<file path="src/rtl/muldiv_pkg.sv">
// Shared definitions for the iterative multiply/divide unit: op and state
// encodings, the iteration count and the two's-complement helpers.
package muldiv_pkg;

    localparam int ITER = 32;

    typedef enum logic [1:0] {
        OP_MULTU = 2'b00,
        OP_MULT  = 2'b01,
        OP_DIVU  = 2'b10,
        OP_DIV   = 2'b11
    } op_t;

    typedef enum logic [1:0] {
        S_IDLE = 2'd0,
        S_RUN  = 2'd1,
        S_FIX  = 2'd2,
        S_DONE = 2'd3
    } state_t;

    // Bit 0 of the op selects signed arithmetic, bit 1 selects divide.
    function automatic logic op_is_signed(input op_t op);
        return op[0];
    endfunction

    function automatic logic op_is_div(input op_t op);
        return op[1];
    endfunction

    // 32-bit negation; 0x80000000 maps onto itself.
    function automatic logic [31:0] neg32(input logic [31:0] x);
        return ~x + 32'd1;
    endfunction

    function automatic logic [63:0] neg64(input logic [63:0] x);
        return ~x + 64'd1;
    endfunction

    // Magnitude of a signed word, returned as an unsigned 32-bit value.
    function automatic logic [31:0] abs32(input logic [31:0] x);
        return x[31] ? neg32(x) : x;
    endfunction

endpackage

</file>
<file path="src/rtl/muldiv_if.sv">
// Request/result bundle between the EX stage and the multiply/divide unit.
interface muldiv_if;
    import muldiv_pkg::*;

    logic        start_i;
    op_t         op_i;
    logic [31:0] RSdata_i;
    logic [31:0] RTdata_i;
    logic        busy_o;
    logic        done_o;
    logic [31:0] hi_o;
    logic [31:0] lo_o;
    logic        divzero_o;

    // Pipeline side: issues requests, watches busy/done and results.
    modport master (
        output start_i, op_i, RSdata_i, RTdata_i,
        input  busy_o, done_o, hi_o, lo_o, divzero_o
    );

    // Unit side.
    modport slave (
        input  start_i, op_i, RSdata_i, RTdata_i,
        output busy_o, done_o, hi_o, lo_o, divzero_o
    );
endinterface

</file>
<file path="src/rtl/muldiv_unit.sv">
// Iterative 32x32 multiply / 32/32 divide unit. One shift-add or restoring
// shift-subtract step per cycle on magnitudes held in a 64-bit accumulator,
// followed by a sign-fix cycle and a registered result/done cycle.
module muldiv_unit
    import muldiv_pkg::*;
(
    input  logic     clk_i,
    input  logic     rst_i,
    muldiv_if.slave  bus
);

    state_t      r_state;
    state_t      w_state_next;
    logic [5:0]  r_cnt;
    op_t         r_op;
    logic [31:0] r_b;
    logic [63:0] r_acc;
    logic        r_neg_q;
    logic        r_neg_r;
    logic [31:0] r_res_hi;
    logic [31:0] r_res_lo;
    logic        r_res_dz;
    logic        r_done;
    logic [31:0] r_hi;
    logic [31:0] r_lo;
    logic        r_dz;
    logic        w_busy;

    logic        w_signed_req;
    logic        w_div_zero_req;
    logic [31:0] w_a_mag;
    logic [31:0] w_b_mag;
    logic [32:0] w_mul_sum;
    logic [63:0] w_mul_next;
    logic [32:0] w_div_diff;
    logic [63:0] w_div_next;

    // Request decode: magnitudes are only taken for signed ops.
    assign w_signed_req   = op_is_signed(bus.op_i);
    assign w_div_zero_req = op_is_div(bus.op_i) && (bus.RTdata_i == 32'd0);
    assign w_a_mag        = w_signed_req ? abs32(bus.RSdata_i) : bus.RSdata_i;
    assign w_b_mag        = w_signed_req ? abs32(bus.RTdata_i) : bus.RTdata_i;

    // Multiply step: conditionally add the multiplicand into the upper half,
    // then shift the 65-bit {carry, acc} right by one.
    assign w_mul_sum  = {1'b0, r_acc[63:32]} + (r_acc[0] ? {1'b0, r_b} : 33'd0);
    assign w_mul_next = {w_mul_sum, r_acc[31:1]};

    // Restoring divide step: the shifted partial remainder is acc[63:31];
    // a borrow (bit 32) means the trial subtract is discarded.
    assign w_div_diff = r_acc[63:31] - {1'b0, r_b};
    assign w_div_next = w_div_diff[32] ? {r_acc[62:0], 1'b0}
                                       : {w_div_diff[31:0], r_acc[30:0], 1'b1};

    // State register.
    always_ff @(posedge clk_i) begin
        if (rst_i) r_state <= S_IDLE;
        else       r_state <= w_state_next;
    end

    // Next-state and busy decode.
    always_comb begin
        w_state_next = r_state;
        w_busy       = 1'b0;
        unique case (r_state)
            S_IDLE: begin
                if (bus.start_i)
                    w_state_next = w_div_zero_req ? S_DONE : S_RUN;
            end
            S_RUN: begin
                w_busy = 1'b1;
                if (r_cnt == 6'(ITER - 1))
                    w_state_next = S_FIX;
            end
            S_FIX: begin
                w_busy       = 1'b1;
                w_state_next = S_DONE;
            end
            S_DONE: begin
                w_state_next = S_IDLE;
            end
            default: w_state_next = S_IDLE;
        endcase
    end

    // Datapath: latch request, iterate, sign-fix, then publish results.
    always_ff @(posedge clk_i) begin
        if (rst_i) begin
            r_cnt    <= 6'd0;
            r_op     <= OP_MULTU;
            r_b      <= 32'd0;
            r_acc    <= 64'd0;
            r_neg_q  <= 1'b0;
            r_neg_r  <= 1'b0;
            r_res_hi <= 32'd0;
            r_res_lo <= 32'd0;
            r_res_dz <= 1'b0;
            r_done   <= 1'b0;
            r_hi     <= 32'd0;
            r_lo     <= 32'd0;
            r_dz     <= 1'b0;
        end else begin
            r_done <= 1'b0;
            unique case (r_state)
                S_IDLE: begin
                    if (bus.start_i) begin
                        r_op    <= bus.op_i;
                        r_cnt   <= 6'd0;
                        r_b     <= w_b_mag;
                        r_acc   <= {32'd0, w_a_mag};
                        r_neg_q <= w_signed_req & (bus.RSdata_i[31] ^ bus.RTdata_i[31]);
                        r_neg_r <= w_signed_req & bus.RSdata_i[31];
                        if (w_div_zero_req) begin
                            r_res_lo <= 32'hFFFF_FFFF;
                            r_res_hi <= bus.RSdata_i;
                            r_res_dz <= 1'b1;
                        end
                    end
                end
                S_RUN: begin
                    r_acc <= op_is_div(r_op) ? w_div_next : w_mul_next;
                    r_cnt <= r_cnt + 6'd1;
                end
                S_FIX: begin
                    r_res_dz <= 1'b0;
                    if (op_is_div(r_op)) begin
                        r_res_lo <= r_neg_q ? neg32(r_acc[31:0])  : r_acc[31:0];
                        r_res_hi <= r_neg_r ? neg32(r_acc[63:32]) : r_acc[63:32];
                    end else begin
                        {r_res_hi, r_res_lo} <= r_neg_q ? neg64(r_acc) : r_acc;
                    end
                end
                S_DONE: begin
                    r_done <= 1'b1;
                    r_hi   <= r_res_hi;
                    r_lo   <= r_res_lo;
                    r_dz   <= r_res_dz;
                end
                default: ;
            endcase
        end
    end

    assign bus.busy_o    = w_busy;
    assign bus.done_o    = r_done;
    assign bus.hi_o      = r_hi;
    assign bus.lo_o      = r_lo;
    assign bus.divzero_o = r_dz;

endmodule

</file>
<file path="src/flat_wrapper.sv">
// flat-port wrapper written by rule: the top's interface ports become plain ports
module muldiv_unit_flat import muldiv_pkg::*;
  (clk_i, rst_i, bus_start_i, bus_op_i, bus_RSdata_i, bus_RTdata_i, bus_busy_o, bus_done_o, bus_hi_o, bus_lo_o, bus_divzero_o);
  muldiv_if bus_i ();
  input  logic clk_i;
  input  logic rst_i;
  input wire logic [$bits(bus_i.start_i)-1:0] bus_start_i;
  input wire logic [$bits(bus_i.op_i)-1:0] bus_op_i;
  input wire logic [$bits(bus_i.RSdata_i)-1:0] bus_RSdata_i;
  input wire logic [$bits(bus_i.RTdata_i)-1:0] bus_RTdata_i;
  output wire logic [$bits(bus_i.busy_o)-1:0] bus_busy_o;
  output wire logic [$bits(bus_i.done_o)-1:0] bus_done_o;
  output wire logic [$bits(bus_i.hi_o)-1:0] bus_hi_o;
  output wire logic [$bits(bus_i.lo_o)-1:0] bus_lo_o;
  output wire logic [$bits(bus_i.divzero_o)-1:0] bus_divzero_o;
  assign bus_i.start_i = bus_start_i;
  assign bus_i.op_i = bus_op_i;
  assign bus_i.RSdata_i = bus_RSdata_i;
  assign bus_i.RTdata_i = bus_RTdata_i;
  assign bus_busy_o = bus_i.busy_o;
  assign bus_done_o = bus_i.done_o;
  assign bus_hi_o = bus_i.hi_o;
  assign bus_lo_o = bus_i.lo_o;
  assign bus_divzero_o = bus_i.divzero_o;
  muldiv_unit u_core (.clk_i(clk_i), .rst_i(rst_i), .bus(bus_i));
endmodule
</file>
<file path="config.mk">
export PLATFORM = ihp-sg13g2
export DESIGN_NAME = muldiv_unit_flat
export DESIGN_NICKNAME = d
export VERILOG_FILES = /design/src/rtl/muldiv_pkg.sv /design/src/rtl/muldiv_if.sv /design/src/rtl/muldiv_unit.sv /design/src/flat_wrapper.sv
export SDC_FILE = /design/constraint.sdc
export NUM_CORES = 1
export LEC_CHECK = 0
export BUFFER_PORTS_ARGS = -buffer_cell sg13g2_buf_2
export CORE_ASPECT_RATIO = 1.75
export CORE_UTILIZATION = 35
export CTS_CLUSTER_SIZE = 6
export DETAILED_ROUTE_END_ITERATION = 12
export PLACE_DENSITY_LB_ADDON = 0.08
export SETUP_SLACK_MARGIN = 0.02
export SLEW_MARGIN = 10
export SYNTH_ARGS = -nofsm -noshare
export SYNTH_HDL_FRONTEND = slang
export SYNTH_SLANG_ARGS = --single-unit
export TNS_END_PERCENT = 20
</file>
<file path="constraint.sdc">
create_clock -name clk_i -period 8.1 [get_ports clk_i]
set_input_delay 1.215 -clock clk_i [delete_from_list [all_inputs] [get_ports clk_i]]
set_output_delay 1.215 -clock clk_i [all_outputs]
set_load 0.01 [all_outputs]
</file>
# Word-level counts from Yosys, hierarchy flattened
# Index checks and enable logic that the tools add are counted.
classes:
  muxes: 31
  n_addsub: 8
  bitwise: 8
  n_eq_ne: 7
  n_reduce_logical: 10
op_table:
  columns: ["cell", "count"]
  rows:
  - ["32-bit 2-to-1 mux", 13]
  - ["64-bit 2-to-1 mux", 4]
  - ["32-bit by 1-bit adder with 32-bit output, second input constant", 4]
  - ["32-bit NOT", 4]
  - ["32-bit one-hot mux with 2 select lines", 2]
  - ["64-bit one-hot mux with 2 select lines", 1]
  - ["64-bit by 1-bit adder with 64-bit output, second input constant", 1]
  - ["64-bit NOT", 1]
  - ["32-bit by 33-bit adder with 33-bit output", 1]
  - ["33-bit by 32-bit subtractor with 33-bit output", 1]
  - ["32-bit zero test", 1]
  - ["6-bit one-hot mux with 2 select lines", 1]
  - ["2-bit one-hot mux with 4 select lines", 1]
  - ["6-bit by 1-bit adder with 6-bit output, second input constant", 1]
  - ["6-bit by 5-bit equality test with 1-bit output, second input constant", 1]
  - ["2-bit 2-to-1 mux", 3]
  - ["6-bit 2-to-1 mux", 1]
  - ["2-bit AND reduction", 3]
  - ["2-bit equality test, second input constant", 2]
  - ["1-bit 2-to-1 mux", 4]
  - ["2-bit by 1-bit != test with 1-bit output, second input constant", 2]
  - ["2-bit nonzero test", 2]
  - ["3-bit AND reduction", 1]
  - ["1-bit AND", 2]
  - ["7 further kinds", 7]
totals:
  word_cells: 78
  out_inout_bits: 67
  input_bits: 69
  reg_bits: 239

# Depth between registers and ports, before layout
# Gate-level depths: netlist (run 1).
logic_depth:
  ltp_word: 6
  mapped_depth: 21
  ltp_nobuf: 14

# Worst setup path after synthesis (run 1)
# Ideal clock, no wire load.
synth_path:
  path_type: "input to register"
  from: "input port bus_RTdata_i[0]"
  to: "register u_core.r_res_hi[11]"
  required_time_ps: 7972
  arrival_time_ps: 3512
  n_path_buf: 7
  path_slack_ps: 4459
  setup_time_ps: 128
  cell_stages: 21
  cell_sequence: "buf_2 nor4_2 and4_1 buf_2 and4_1 buf_2 nand4_1 nor4_2 nand4_1 buf_2 nor4_2 and2_1 buf_1 nand3_1 or3_1 nor2_2 buf_8 buf_8 mux2_1 o21ai_1 a21oi_1"
synth_between:
  elab_chain_len: 4
synth_rtl:
  columns: ["item", "line", "text"]
  rows:
  - ["start, declared", "flat_wrapper.sv:10", "input wire logic [$bits(bus_i.RTdata_i)-1:0] bus_RTdata_i;"]
  - ["32-bit zero test", "muldiv_unit.sv:40", "assign w_div_zero_req = op_is_div(bus.op_i) && (bus.RTdata_i == 32'd0);"]
  - ["1-bit logical AND", "muldiv_unit.sv:40", null]
  - ["2-bit by 1-bit != test with 1-bit output (no line)", null, null]
  - ["3-bit AND reduction (no line)", null, null]
  - ["end signal, assigned", "muldiv_unit.sv:115", "r_res_hi <= bus.RSdata_i;"]
  - ["end signal, assigned", "muldiv_unit.sv:128", "r_res_hi <= r_neg_r ? neg32(r_acc[63:32]) : r_acc[63:32];"]
  - ["end signal, assigned", "muldiv_unit.sv:130", "{r_res_hi, r_res_lo} <= r_neg_q ? neg64(r_acc) : r_acc;"]
  - ["end, declared", "muldiv_unit.sv:20", "logic [31:0] r_res_hi;"]
# Every way passes these cells.
# A chain may end at the register's enable or synchronous reset.

# Worst setup path after layout (run 1)
layout_path:
  from: "input port bus_RTdata_i[0]"
  to: "register u_core.r_res_hi[27]"
# The elaborated chain is that of the path after synthesis.

==> results of run 1 <==
power by group through the flow:
stage	Clock, mW	Combinational (mW)	Sequential (mW)
2_1_floorplan	0	0.323	1.65
3_3_place_gp	0	0.394	1.69
3_5_place_dp	0	0.397	1.69
4_1_cts	1.32	0.398	1.68
5_1_grt	1.37	0.446	1.68
6_report	1.31	0.399	1.68
metal layers:
metal   vias up  track usage [%]  wire, µm
Metal1     9236                -         -
Metal2     8460             27.2     53000
Metal3      544             12.3     32500
Metal4        5            0.603      4890
Metal5        -                0         8
kinds of logic (layout without fill, tap and decap cells):
logic type             count (synthesis)  in the layout  synth area share, %
multiplexers                          45             45                 2.41
flip-flops                           238            238                 34.4
XOR/XNOR                             232            232                 9.95
other                                  1            238               0.0214
AND/OR/NAND/NOR                     1106           1106                 27.6
AO/OA/AOI/OAI                        565            565                 16.2
buffers and inverters                404            501                 9.36
how the worst max path moves through the flow:
stage | start | end | slack [ns] | depth (start not counted)
global route | bus_RTdata_i[0] | u_core.r_res_hi[21]$_SDFFE_PP0P_ | 3.41 | 18
CTS | bus_RTdata_i[0] | u_core.r_res_hi[27]$_SDFFE_PP0P_ | 3.69 | 18
floorplan | bus_RTdata_i[0] | u_core.r_res_hi[11]$_SDFFE_PP0P_ | 4.46 | 21
detailed placement | bus_RTdata_i[0] | u_core.r_res_hi[21]$_SDFFE_PP0P_ | 3.36 | 18
finish | bus_RTdata_i[0] | u_core.r_res_hi[27]$_SDFFE_PP0P_ | 3.68 | 18
global placement | bus_RTdata_i[0] | u_core.r_res_hi[24]$_SDFFE_PP0P_ | 3.44 | 18
flip-flops by register name (all words and copies together), names as in the netlist:
name                  flops
u_core.bus.divzero_o      1
u_core.bus.done_o         1
u_core.bus.hi_o          32
u_core.bus.lo_o          32
u_core.r_acc             64
u_core.r_b               32
u_core.r_cnt              6
u_core.r_neg_q            1
u_core.r_neg_r            1
u_core.r_op               1
u_core.r_res_dz           1
u_core.r_res_hi          32
u_core.r_res_lo          32
u_core.r_state            2
area by class of cell:
| type | instances | area [µm²] | area share, % |
|---|---|---|---|
| Clock buffer | 49 | 2220 | 5.85 |
| Clock inverter | 1 | 7.26 | 0.0191 |
| Inverter | 86 | 468 | 1.23 |
| Multi-Input combinational cell | 1948 | 19000 | 50.1 |
| Sequential cell | 238 | 11700 | 30.7 |
| Tie cell | 238 | 1730 | 4.55 |
| Timing Repair Buffer | 365 | 2890 | 7.61 |
placed cells by master (no fill, tap or decap), drive strengths merged:
cell / Yosys / routed
nand3b: 8 / 8
xnor2: 183 / 183
and2: 36 / 36
or3: 15 / 15
dfrbpq: 238 / 238
xor2: 49 / 49
o21ai: 216 / 216
nand4: 19 / 19
or2: 28 / 28
a21o: 24 / 24
nand3: 49 / 49
inv: 86 / 87
and3: 9 / 9
mux2: 45 / 45
nor2: 322 / 322
a21oi: 239 / 239
nor3: 167 / 167
a221oi: 31 / 31
nor2b: 54 / 54
buf: 318 / 414
a22oi: 55 / 55
nand2b: 47 / 47
and4: 4 / 4
nor4: 34 / 34
tiehi: 1 / 238
nand2: 304 / 304
or4: 10 / 10
worst reg2reg max path, delay by kind of cell (launching register included):
kind | cells | stage delay [ns]
AO/OA/AOI/OAI | 5 | 1.08
buffers and inverters | 5 | 0.93
flip-flops | 1 | 0.23
AND/OR/NAND/NOR | 8 | 1.72
through the flow:
stage                     cells  area (µm²)  utilization (%)
after floorplan            2828       35600                -
after global placement     2875       35800             37.3
after detailed placement   2875       35800             37.3
after CTS                  2925       38000             39.7
after global routing       2925       38000             39.7
final                      2925       38000             39.7
==> flow_summary.json, run 1 <==
{
  "outcome": "complete, no violations",
  "r2r_cells": 18,
  "p_total_mw": 3.38,
  "vias": 18200,
  "synth-seq-area-share_pct": 34.4,
  "drv_fanout": 0,
  "finalCritPeriodShare_pct": 54.5,
  "root_buffer": "buf_16",
  "dr.first_iter.drc_count": 1219,
  "nets": 2995,
  "syn_avg_cell_area_um2": 13.1,
  "hold_viol": 0,
  "post-cts-setup-buffers": 0,
  "wl_um": 90300,
  "synthTopCellsByCount": "nor2_1, nand2_1, buf_1",
  "die_w_um": 270,
  "drc_errors": 0,
  "tns_ns": 0,
  "cp.required_ns": 8.25,
  "htree_levels": 3,
  "max_freq_ghz": 0.226,
  "ys_top_cells_by_area": "dfrbpq_1, xnor2_1, nor2_1",
  "p_clk_share_pct": 38.6,
  "yosysTopAreaCell": "dfrbpq_1",
  "ys.flop_type": "dfrbpq_1",
  "end_kind": "register",
  "coreArea_mm2": 0.0958,
  "rr_startpoint": "u_core.r_acc[33]$_SDFFE_PP0P_",
  "synth-seq-cells": 238,
  "rsz0062_at_grt": "false",
  "routed_via_density": 6.24,
  "final_layout_size_suffix_gt1_share_pct": 6.97,
  "yosysMostFrequentCell": "nor2_1",
  "whs_ns": 0.291,
  "hold_start": "u_core.r_res_lo[23]$_SDFFE_PP0P_",
  "timing.slew.headroom_pct": 73.5,
  "cp_top_family": "simple AND/OR/NAND/NOR gates",
  "crit_buf_inv": 4,
  "clock_latency_ns": 0.28,
  "die_h_um": 446,
  "cts_resized": 0,
  "power.internal_mw": 2.66,
  "numPortBuffers": 135,
  "syn_to_final_growth_pct": 12.2,
  "cp.arrival_ns": 4.56,
  "yosys_warnings": 1,
  "hold_path_class": "reg -> reg",
  "post_synth_num_cell_types": 35,
  "holdPathStages": 2,
  "finalCriticalPeriod_ns": 4.42,
  "grt_pass1_wl_um": 133000,
  "cts_tree": "built",
  "p_sw_mw": 0.720,
  "synth_top_area_share_pct": 34.4,
  "powerDensity_mw_per_mm2": 89.0,
  "crit_chain": "buf_2 > nor4_2 > and4_1 > and4_1 > nand4_1 > nor4_2 > nand4_1 > nor4_2 > and2_1 > nand3_1 > or3_1 > nor2_2 > buf_1 > buf_1 > buf_1 > mux2_1 > nand2b_1 > o21ai_1",
  "worst_slew_pin_slew_ns": 0.665,
  "dp_hpwl_um": 74200,
  "r2r_end": "u_core.r_acc[44]$_SDFFE_PP0P_",
  "grt_pass1_vias": 17500,
  "dp_worst_setup_slack_ns": 3.36,
  "syn_area_mm2": 0.0339,
  "grt_max_degree": 9,
  "initial_core_util_pct": 35.3,
  "place_congestion": 0.494,
  "max-vdd-ir-drop_mv": 3.57,
  "pwr-share-seq_pct": 49.6,
  "io_pins": 136,
  "critical_path_class": "in -> reg",
  "combPwrFrac_pct": 11.8,
  "grt.overflow.total": 0,
  "setup_ws_ns": 3.68,
  "slew_violations": 0,
  "min_to": "u_core.bus.lo_o[23]$_SDFFE_PP0P_",
  "leakage_nw": 3740,
  "slowest_delay_ns": 0.28,
  "numCtsBuffers": 49,
  "gr-usage-all-layers_pct": 9.66,
  "skew_ns": 0.00946,
  "maxCapViolCount": 0,
  "taps": 0,
  "n_antenna_cell": 0,
  "rrSetupSlack_ns": 4.02,
  "start_kind": "primary input",
  "wl_per_cell_um": 30.9,
  "die_area_mm2": 0.121,
  "slowest_stage": "nand4_1",
  "finalSetupViolations": 0,
  "crit_fanout": 8,
  "syn_inst": 2591,
  "fill_cells": 6285,
  "clk_pin_slew_ns": 0.02,
  "drt_first_pass_iters": 5,
  "ant_nets": 0,
  "cts_buffer_depth": 3,
  "cts_sinks": 238,
  "holdBufCountCts": 0,
  "fp-row-count": 108,
  "swShare_pct": 21.3,
  "antenna_found_initial": 0
}
Power figures use the tool's default switching activity.
==> inputs of run 2 (changes only) <==
==> constraint.sdc (replaced) <==
create_clock -name clk_i -period 4.6 [get_ports clk_i]
set_input_delay 0.69 -clock clk_i [delete_from_list [all_inputs] [get_ports clk_i]]
set_output_delay 0.69 -clock clk_i [all_outputs]
set_load 0.01 [all_outputs]
==> run 2 against run 1 <==
  * Design area grew 0.43%
  * Clock power grew 76%
  * Combinational power grew 77%
  * Sequential share of layout area shrank 0.13 points
  * Clock skew grew 0.0014 ns
  * First-iteration DRC count shrank 3.2%
  * Final cell count grew 0.51%
  * Global-route usage grew 0.12 points
  * Die area is the same
  * Worst setup slack lost 2.8 ns
  * Critical path type is now reg -> reg
  * Largest cell class unchanged
==> flow_summary.json, run 2 (same netlist as run 1, synthesis figures left out) <==
{
  "outcome": "complete, no violations",
  "hold_start": "u_core.r_cnt[4]$_SDFFE_PP0P_",
  "max-vdd-ir-drop_mv": 2.07,
  "power.internal_mw": 4.68,
  "p_clk_share_pct": 38.6,
  "hold_viol": 0,
  "grt_max_degree": 9,
  "fp-row-count": 108,
  "vias": 18300,
  "r2r_end": "u_core.r_acc[46]$_SDFFE_PP0P_",
  "ant_nets": 0,
  "root_buffer": "buf_16",
  "swShare_pct": 21.3,
  "worst_slew_pin_slew_ns": 0.721,
  "crit_fanout": 8,
  "holdPathStages": 2,
  "maxCapViolCount": 0,
  "route.metal4.wl_um": 4820,
  "most-common-layout-cells": "nor2_1, nand2_1, dfrbpq_1, tiehi, a21oi_1",
  "cts_tree": "built",
  "holdBufCountCts": 0,
  "n_antenna_cell": 0,
  "p_sw_mw": 1.27,
  "nets": 3010,
  "post-cts-setup-buffers": 0,
  "finalCritPeriodShare_pct": 80.7,
  "cp.arrival_ns": 3.84,
  "rr_startpoint": "u_core.r_b[0]$_SDFFE_PP0P_",
  "clk_pin_slew_ns": 0.02,
  "layout_commonest_cell": "nor2_1",
  "pwr-share-seq_pct": 49.5,
  "tns_ns": 0,
  "finalCriticalPeriod_ns": 3.71,
  "coreArea_mm2": 0.0958,
  "fill_cells": 6346,
  "slowest_delay_ns": 0.53,
  "htree_levels": 3,
  "max_freq_ghz": 0.269,
  "powerDensity_mw_per_mm2": 156,
  "slowest_stage": "nor4_2",
  "die_w_um": 270,
  "grt.overflow.total": 0,
  "drt_first_pass_iters": 5,
  "numCtsBuffers": 49,
  "drc_errors": 0,
  "drv_fanout": 0,
  "skew_ns": 0.0109,
  "cp.required_ns": 4.72,
  "cts_resized": 0,
  "cp_top_family": "simple AND/OR/NAND/NOR gates",
  "rsz0062_at_grt": "false",
  "antenna_found_initial": 0,
  "routed_via_density": 6.24,
  "cts_buffer_depth": 3,
  "rrSetupSlack_ns": 0.89,
  "combPwrFrac_pct": 11.9,
  "r2r_cells": 15,
  "critical_path_class": "reg -> reg",
  "end_kind": "register",
  "wl_metal3_um": 32100,
  "leakage_nw": 3720,
  "timing.slew.headroom_pct": 71.2,
  "crit_chain": "nor2b_2 > a221oi_1 > o21ai_1 > a21oi_2 > or3_1 > a221oi_1 > nor3_1 > nor4_2 > nor4_1 > or4_1 > nor4_2 > buf_4 > nor3_1 > nand2b_1 > a221oi_1",
  "finalSetupViolations": 0,
  "start_kind": "register",
  "grt_pass1_vias": 17500,
  "initial_core_util_pct": 35.3,
  "grt_pass1_wl_um": 134000,
  "cp_common_cell": "a221oi_1",
  "numPortBuffers": 135,
  "wl_um": 91100,
  "io_pins": 136,
  "clock_latency_ns": 0.28,
  "wl_metal2_um": 54200,
  "place_congestion": 0.493,
  "crit_buf_inv": 1,
  "syn_to_final_growth_pct": 12.7,
  "wl_per_cell_um": 31.0,
  "min_to": "u_core.r_cnt[4]$_SDFFE_PP0P_",
  "hold_path_class": "reg -> reg",
  "cts_sinks": 238,
  "final_layout_size_suffix_gt1_share_pct": 7.31,
  "dp.cells": 2890,
  "gr-usage-all-layers_pct": 9.78,
  "fin_cells": 2940,
  "largest_reg_flops": 64,
  "die_h_um": 446,
  "whs_ns": 0.286,
  "taps": 0,
  "dr.first_iter.drc_count": 1180,
  "dp_hpwl_um": 75100,
  "slew_violations": 0,
  "die_area_mm2": 0.121,
  "top_register": "u_core.r_acc"
}
==> run 2: cell types whose count changed in the layout (fill, tap and decap cells not counted) <==
cell / delta
buf_1: +4
buf_2: +8
buf_4: +1
buf_8: +2
==> run 2: metrics by stage <==
step                      power [mW]  util, %  area [µm²]  setup WS, ns
after floorplan                 3.48        -       35600          1.48
after global placement          3.67     37.5       35900         0.709
after detailed placement        3.67     37.5       35900         0.668
after CTS                       5.99     39.8       38200         0.863
after global routing            6.17     39.8       38200         0.530
final                           5.96     39.8       38200         0.887
==> run 2: metal layers <==
metal	track usage (%)	part of all wire (%)
Metal5	0	0.012
Metal4	0.505	5.3
Metal3	12.2	35
Metal2	27.9	60
==> run 2: power by group through the flow <==
stage	sequential (mW)	clock, mW	combinational, mW
final	2.95	2.30	0.707
after global routing	2.96	2.43	0.791
after CTS	2.95	2.33	0.705
after detailed placement	2.97	0	0.702
after global placement	2.97	0	0.697
after floorplan	2.91	0	0.568
==> run 2: area by class of cell <==
cell class	instances	area [µm²]	area share, %
multi-input combinational	1948	19000	49.8
sequential	238	11700	30.5
timing repair buffer	380	3060	8.01
clock buffer	49	2220	5.82
tie	238	1730	4.53
inverter	86	468	1.23
clock inverter	1	7.26	0.0190
==> run 2: worst max-delay path by stage <==
stage                             startpoint                               end  slack [ns]  depth (start not counted)
5_1_grt           u_core.r_b[0]$_SDFFE_PP0P_     u_core.r_acc[46]$_SDFFE_PP0P_        0.53                         15
4_1_cts        u_core.r_acc[37]$_SDFFE_PP0P_     u_core.r_acc[46]$_SDFFE_PP0P_        0.86                         15
3_3_place_gp                 bus_RTdata_i[0]  u_core.r_res_lo[31]$_SDFFE_PP0P_        0.71                         18
6_report          u_core.r_b[0]$_SDFFE_PP0P_     u_core.r_acc[46]$_SDFFE_PP0P_        0.89                         15
2_1_floorplan                bus_RTdata_i[0]  u_core.r_res_hi[11]$_SDFFE_PP0P_        1.48                         21
3_5_place_dp                 bus_RTdata_i[0]  u_core.r_res_lo[31]$_SDFFE_PP0P_        0.67                         18
==> run 2: worst register-to-register path, stage delays in order (launching register included) <==
cell      delay, ns
dfrbpq_1       0.25
nor2b_2        0.17
a221oi_1       0.15
o21ai_1        0.27
a21oi_2        0.12
or3_1          0.23
a221oi_1       0.38
nor3_1         0.19
nor4_2         0.31
nor4_1         0.12
or4_1          0.24
nor4_2         0.53
buf_4          0.30
nor3_1         0.06
nand2b_1       0.10
a221oi_1       0.14
==> inputs of run 3 (changes only) <==
==> constraint.sdc (replaced) <==
create_clock -name clk_i -period 3.7 [get_ports clk_i]
set_input_delay 0.555 -clock clk_i [delete_from_list [all_inputs] [get_ports clk_i]]
set_output_delay 0.555 -clock clk_i [all_outputs]
set_load 0.01 [all_outputs]
==> run 3 against run 2 <==
  * Worst setup slack got worse by 0.60 ns
  * Maximum frequency increased by 8.7%
  * Clock power increased by 25%
  * Non-clock buffer count increased by 29
  * Global-route usage about the same
  * Combinational power increased by 26%
==> flow_summary.json, run 3 (same netlist as run 1, synthesis figures left out) <==
{
  "outcome": "complete, no violations",
  "dp_hpwl_um": 75100,
  "design_area_mm2": 0.0385,
  "routed_via_density": 6.18,
  "cts_buffer_depth": 3,
  "worst_slew_pin_slew_ns": 0.633,
  "io_pins": 136,
  "drc_errors": 0,
  "numPortBuffers": 135,
  "wl_um": 91200,
  "wl_per_cell_um": 30.7,
  "die_w_um": 270,
  "htree_levels": 3,
  "whs_ns": 0.291,
  "root_buffer": "buf_16",
  "cp.required_ns": 3.84,
  "syn_to_final_growth_pct": 13.6,
  "final_layout_size_suffix_gt1_share_pct": 7.54,
  "layout_commonest_cell": "nor2_1",
  "r2r_cells": 14,
  "powerDensity_mw_per_mm2": 193,
  "gr-usage-all-layers_pct": 9.77,
  "rr_startpoint": "u_core.r_acc[0]$_SDFFE_PP0P_",
  "top_register": "u_core.r_acc",
  "rsz0062_at_grt": "false",
  "start_kind": "register",
  "utilization_pct": 40.1,
  "max-vdd-ir-drop_mv": 3.95,
  "finalCriticalPeriod_ns": 3.42,
  "nets": 3039,
  "place_area_mm2": 0.0362,
  "numCtsBuffers": 49,
  "n_antenna_cell": 0,
  "finalSetupViolations": 0,
  "dp_worst_setup_slack_ns": -0.0235,
  "fill_cells": 6263,
  "timing.slew.headroom_pct": 74.8,
  "crit_fanout": 6,
  "setup_ws_ns": 0.283,
  "max_freq_ghz": 0.293,
  "grt_max_degree": 9,
  "hold_path_class": "reg -> reg",
  "finalCritPeriodShare_pct": 92.4,
  "drv_fanout": 0,
  "initial_core_util_pct": 35.3,
  "taps": 0,
  "end_kind": "register",
  "slew_violations": 0,
  "wl_metal2_um": 54400,
  "grt_pass1_vias": 17400,
  "drt_first_pass_iters": 5,
  "cp-endpoint": "u_core.r_res_hi[30]$_SDFFE_PP0P_",
  "die_area_mm2": 0.121,
  "r2r_end": "u_core.r_res_hi[30]$_SDFFE_PP0P_",
  "route.metal4.wl_um": 4700,
  "largest_reg_flops": 64,
  "post-cts-setup-buffers": 0,
  "cts_sinks": 238,
  "wl_metal3_um": 32000,
  "vias": 18400,
  "most-common-layout-cells": "nor2_1, nand2_1, buf_1",
  "maxCapViolCount": 0,
  "critical_path_class": "reg -> reg",
  "grt.overflow.total": 0,
  "clock_latency_ns": 0.28,
  "holdBufCountCts": 0,
  "die_h_um": 446,
  "cts_tree": "built",
  "rrSetupSlack_ns": 0.28,
  "skew_ns": 0.0124,
  "coreArea_mm2": 0.0958,
  "hold_viol": 0,
  "crit_start": "u_core.r_acc[0]$_SDFFE_PP0P_",
  "cp.arrival_ns": 3.56,
  "fp-row-count": 108,
  "dr.first_iter.drc_count": 1281,
  "ant_nets": 0,
  "clk_pin_slew_ns": 0.03,
  "leakage_nw": 3710,
  "place_congestion": 0.492,
  "cts_resized": 0,
  "grt_pass1_wl_um": 134000,
  "tns_ns": 0,
  "antenna_found_initial": 0
}
==> run 3: where the power goes <==
group / total (mW) / switching (mW) / internal [mW]
Clock: 2.87 / 0.944 / 1.93
Combinational: 0.894 / 0.576 / 0.318
Sequential: 3.66 / 0.0758 / 3.59
==> run 3: through the flow <==
stage                     instances  power, mW
after floorplan                2828       4.33
after global placement         2915       4.57
after detailed placement       2916       4.58
after CTS                      2966       7.46
after global routing           2969       7.69
final                          2969       7.43
==> run 3: cell type report <==
cell class | count | area [µm²] | share of cell area (%)
clock buffer | 49 | 2220 | 5.78
clock inverter | 1 | 7.26 | 0.0189
sequential | 238 | 11700 | 30.3
inverter | 86 | 468 | 1.22
multi-input combinational | 1948 | 19000 | 49.5
tie | 238 | 1730 | 4.49
timing repair buffer | 409 | 3350 | 8.71
==> run 3: worst max-delay path, cell delays in order (launching register included) <==
cell and delay, ns:
dfrbpq_1 0.31, nor4_2 0.32, nand4_1 0.33, nor4_2 0.23, nand4_1 0.29, nor4_2 0.25
nand4_1 0.22, o21ai_1 0.24, buf_1 0.17, nand3_1 0.18, nand2b_1 0.20, or3_1 0.21
o21ai_1 0.11, xnor2_1 0.12, o21ai_1 0.10
==> run 3: how the worst min path moves through the flow <==
stage | start | end | cells past startpoint | slack [ns]
floorplan | u_core.r_cnt[4]$_SDFFE_PP0P_ | u_core.r_cnt[4]$_SDFFE_PP0P_ | 2 | 0.27
global placement | u_core.r_cnt[4]$_SDFFE_PP0P_ | u_core.r_cnt[4]$_SDFFE_PP0P_ | 2 | 0.28
detailed placement | u_core.r_res_lo[3]$_SDFFE_PP0P_ | u_core.bus.lo_o[3]$_SDFFE_PP0P_ | 2 | 0.29
CTS | u_core.r_res_lo[3]$_SDFFE_PP0P_ | u_core.bus.lo_o[3]$_SDFFE_PP0P_ | 2 | 0.30
global route | u_core.r_res_lo[3]$_SDFFE_PP0P_ | u_core.bus.lo_o[3]$_SDFFE_PP0P_ | 2 | 0.31
finish | u_core.r_res_lo[3]$_SDFFE_PP0P_ | u_core.bus.lo_o[3]$_SDFFE_PP0P_ | 2 | 0.29
==> run 3: metal layers <==
| metal | share of wire, % | global-route usage (%) | vias to the layer above |
|---|---|---|---|
| Metal1 | - | - | 9352 |
| Metal2 | 60 | 28.2 | 8431 |
| Metal3 | 35 | 12.2 | 573 |
| Metal4 | 5.1 | 0.324 | 3 |
| Metal5 | 0.052 | 0 | - |
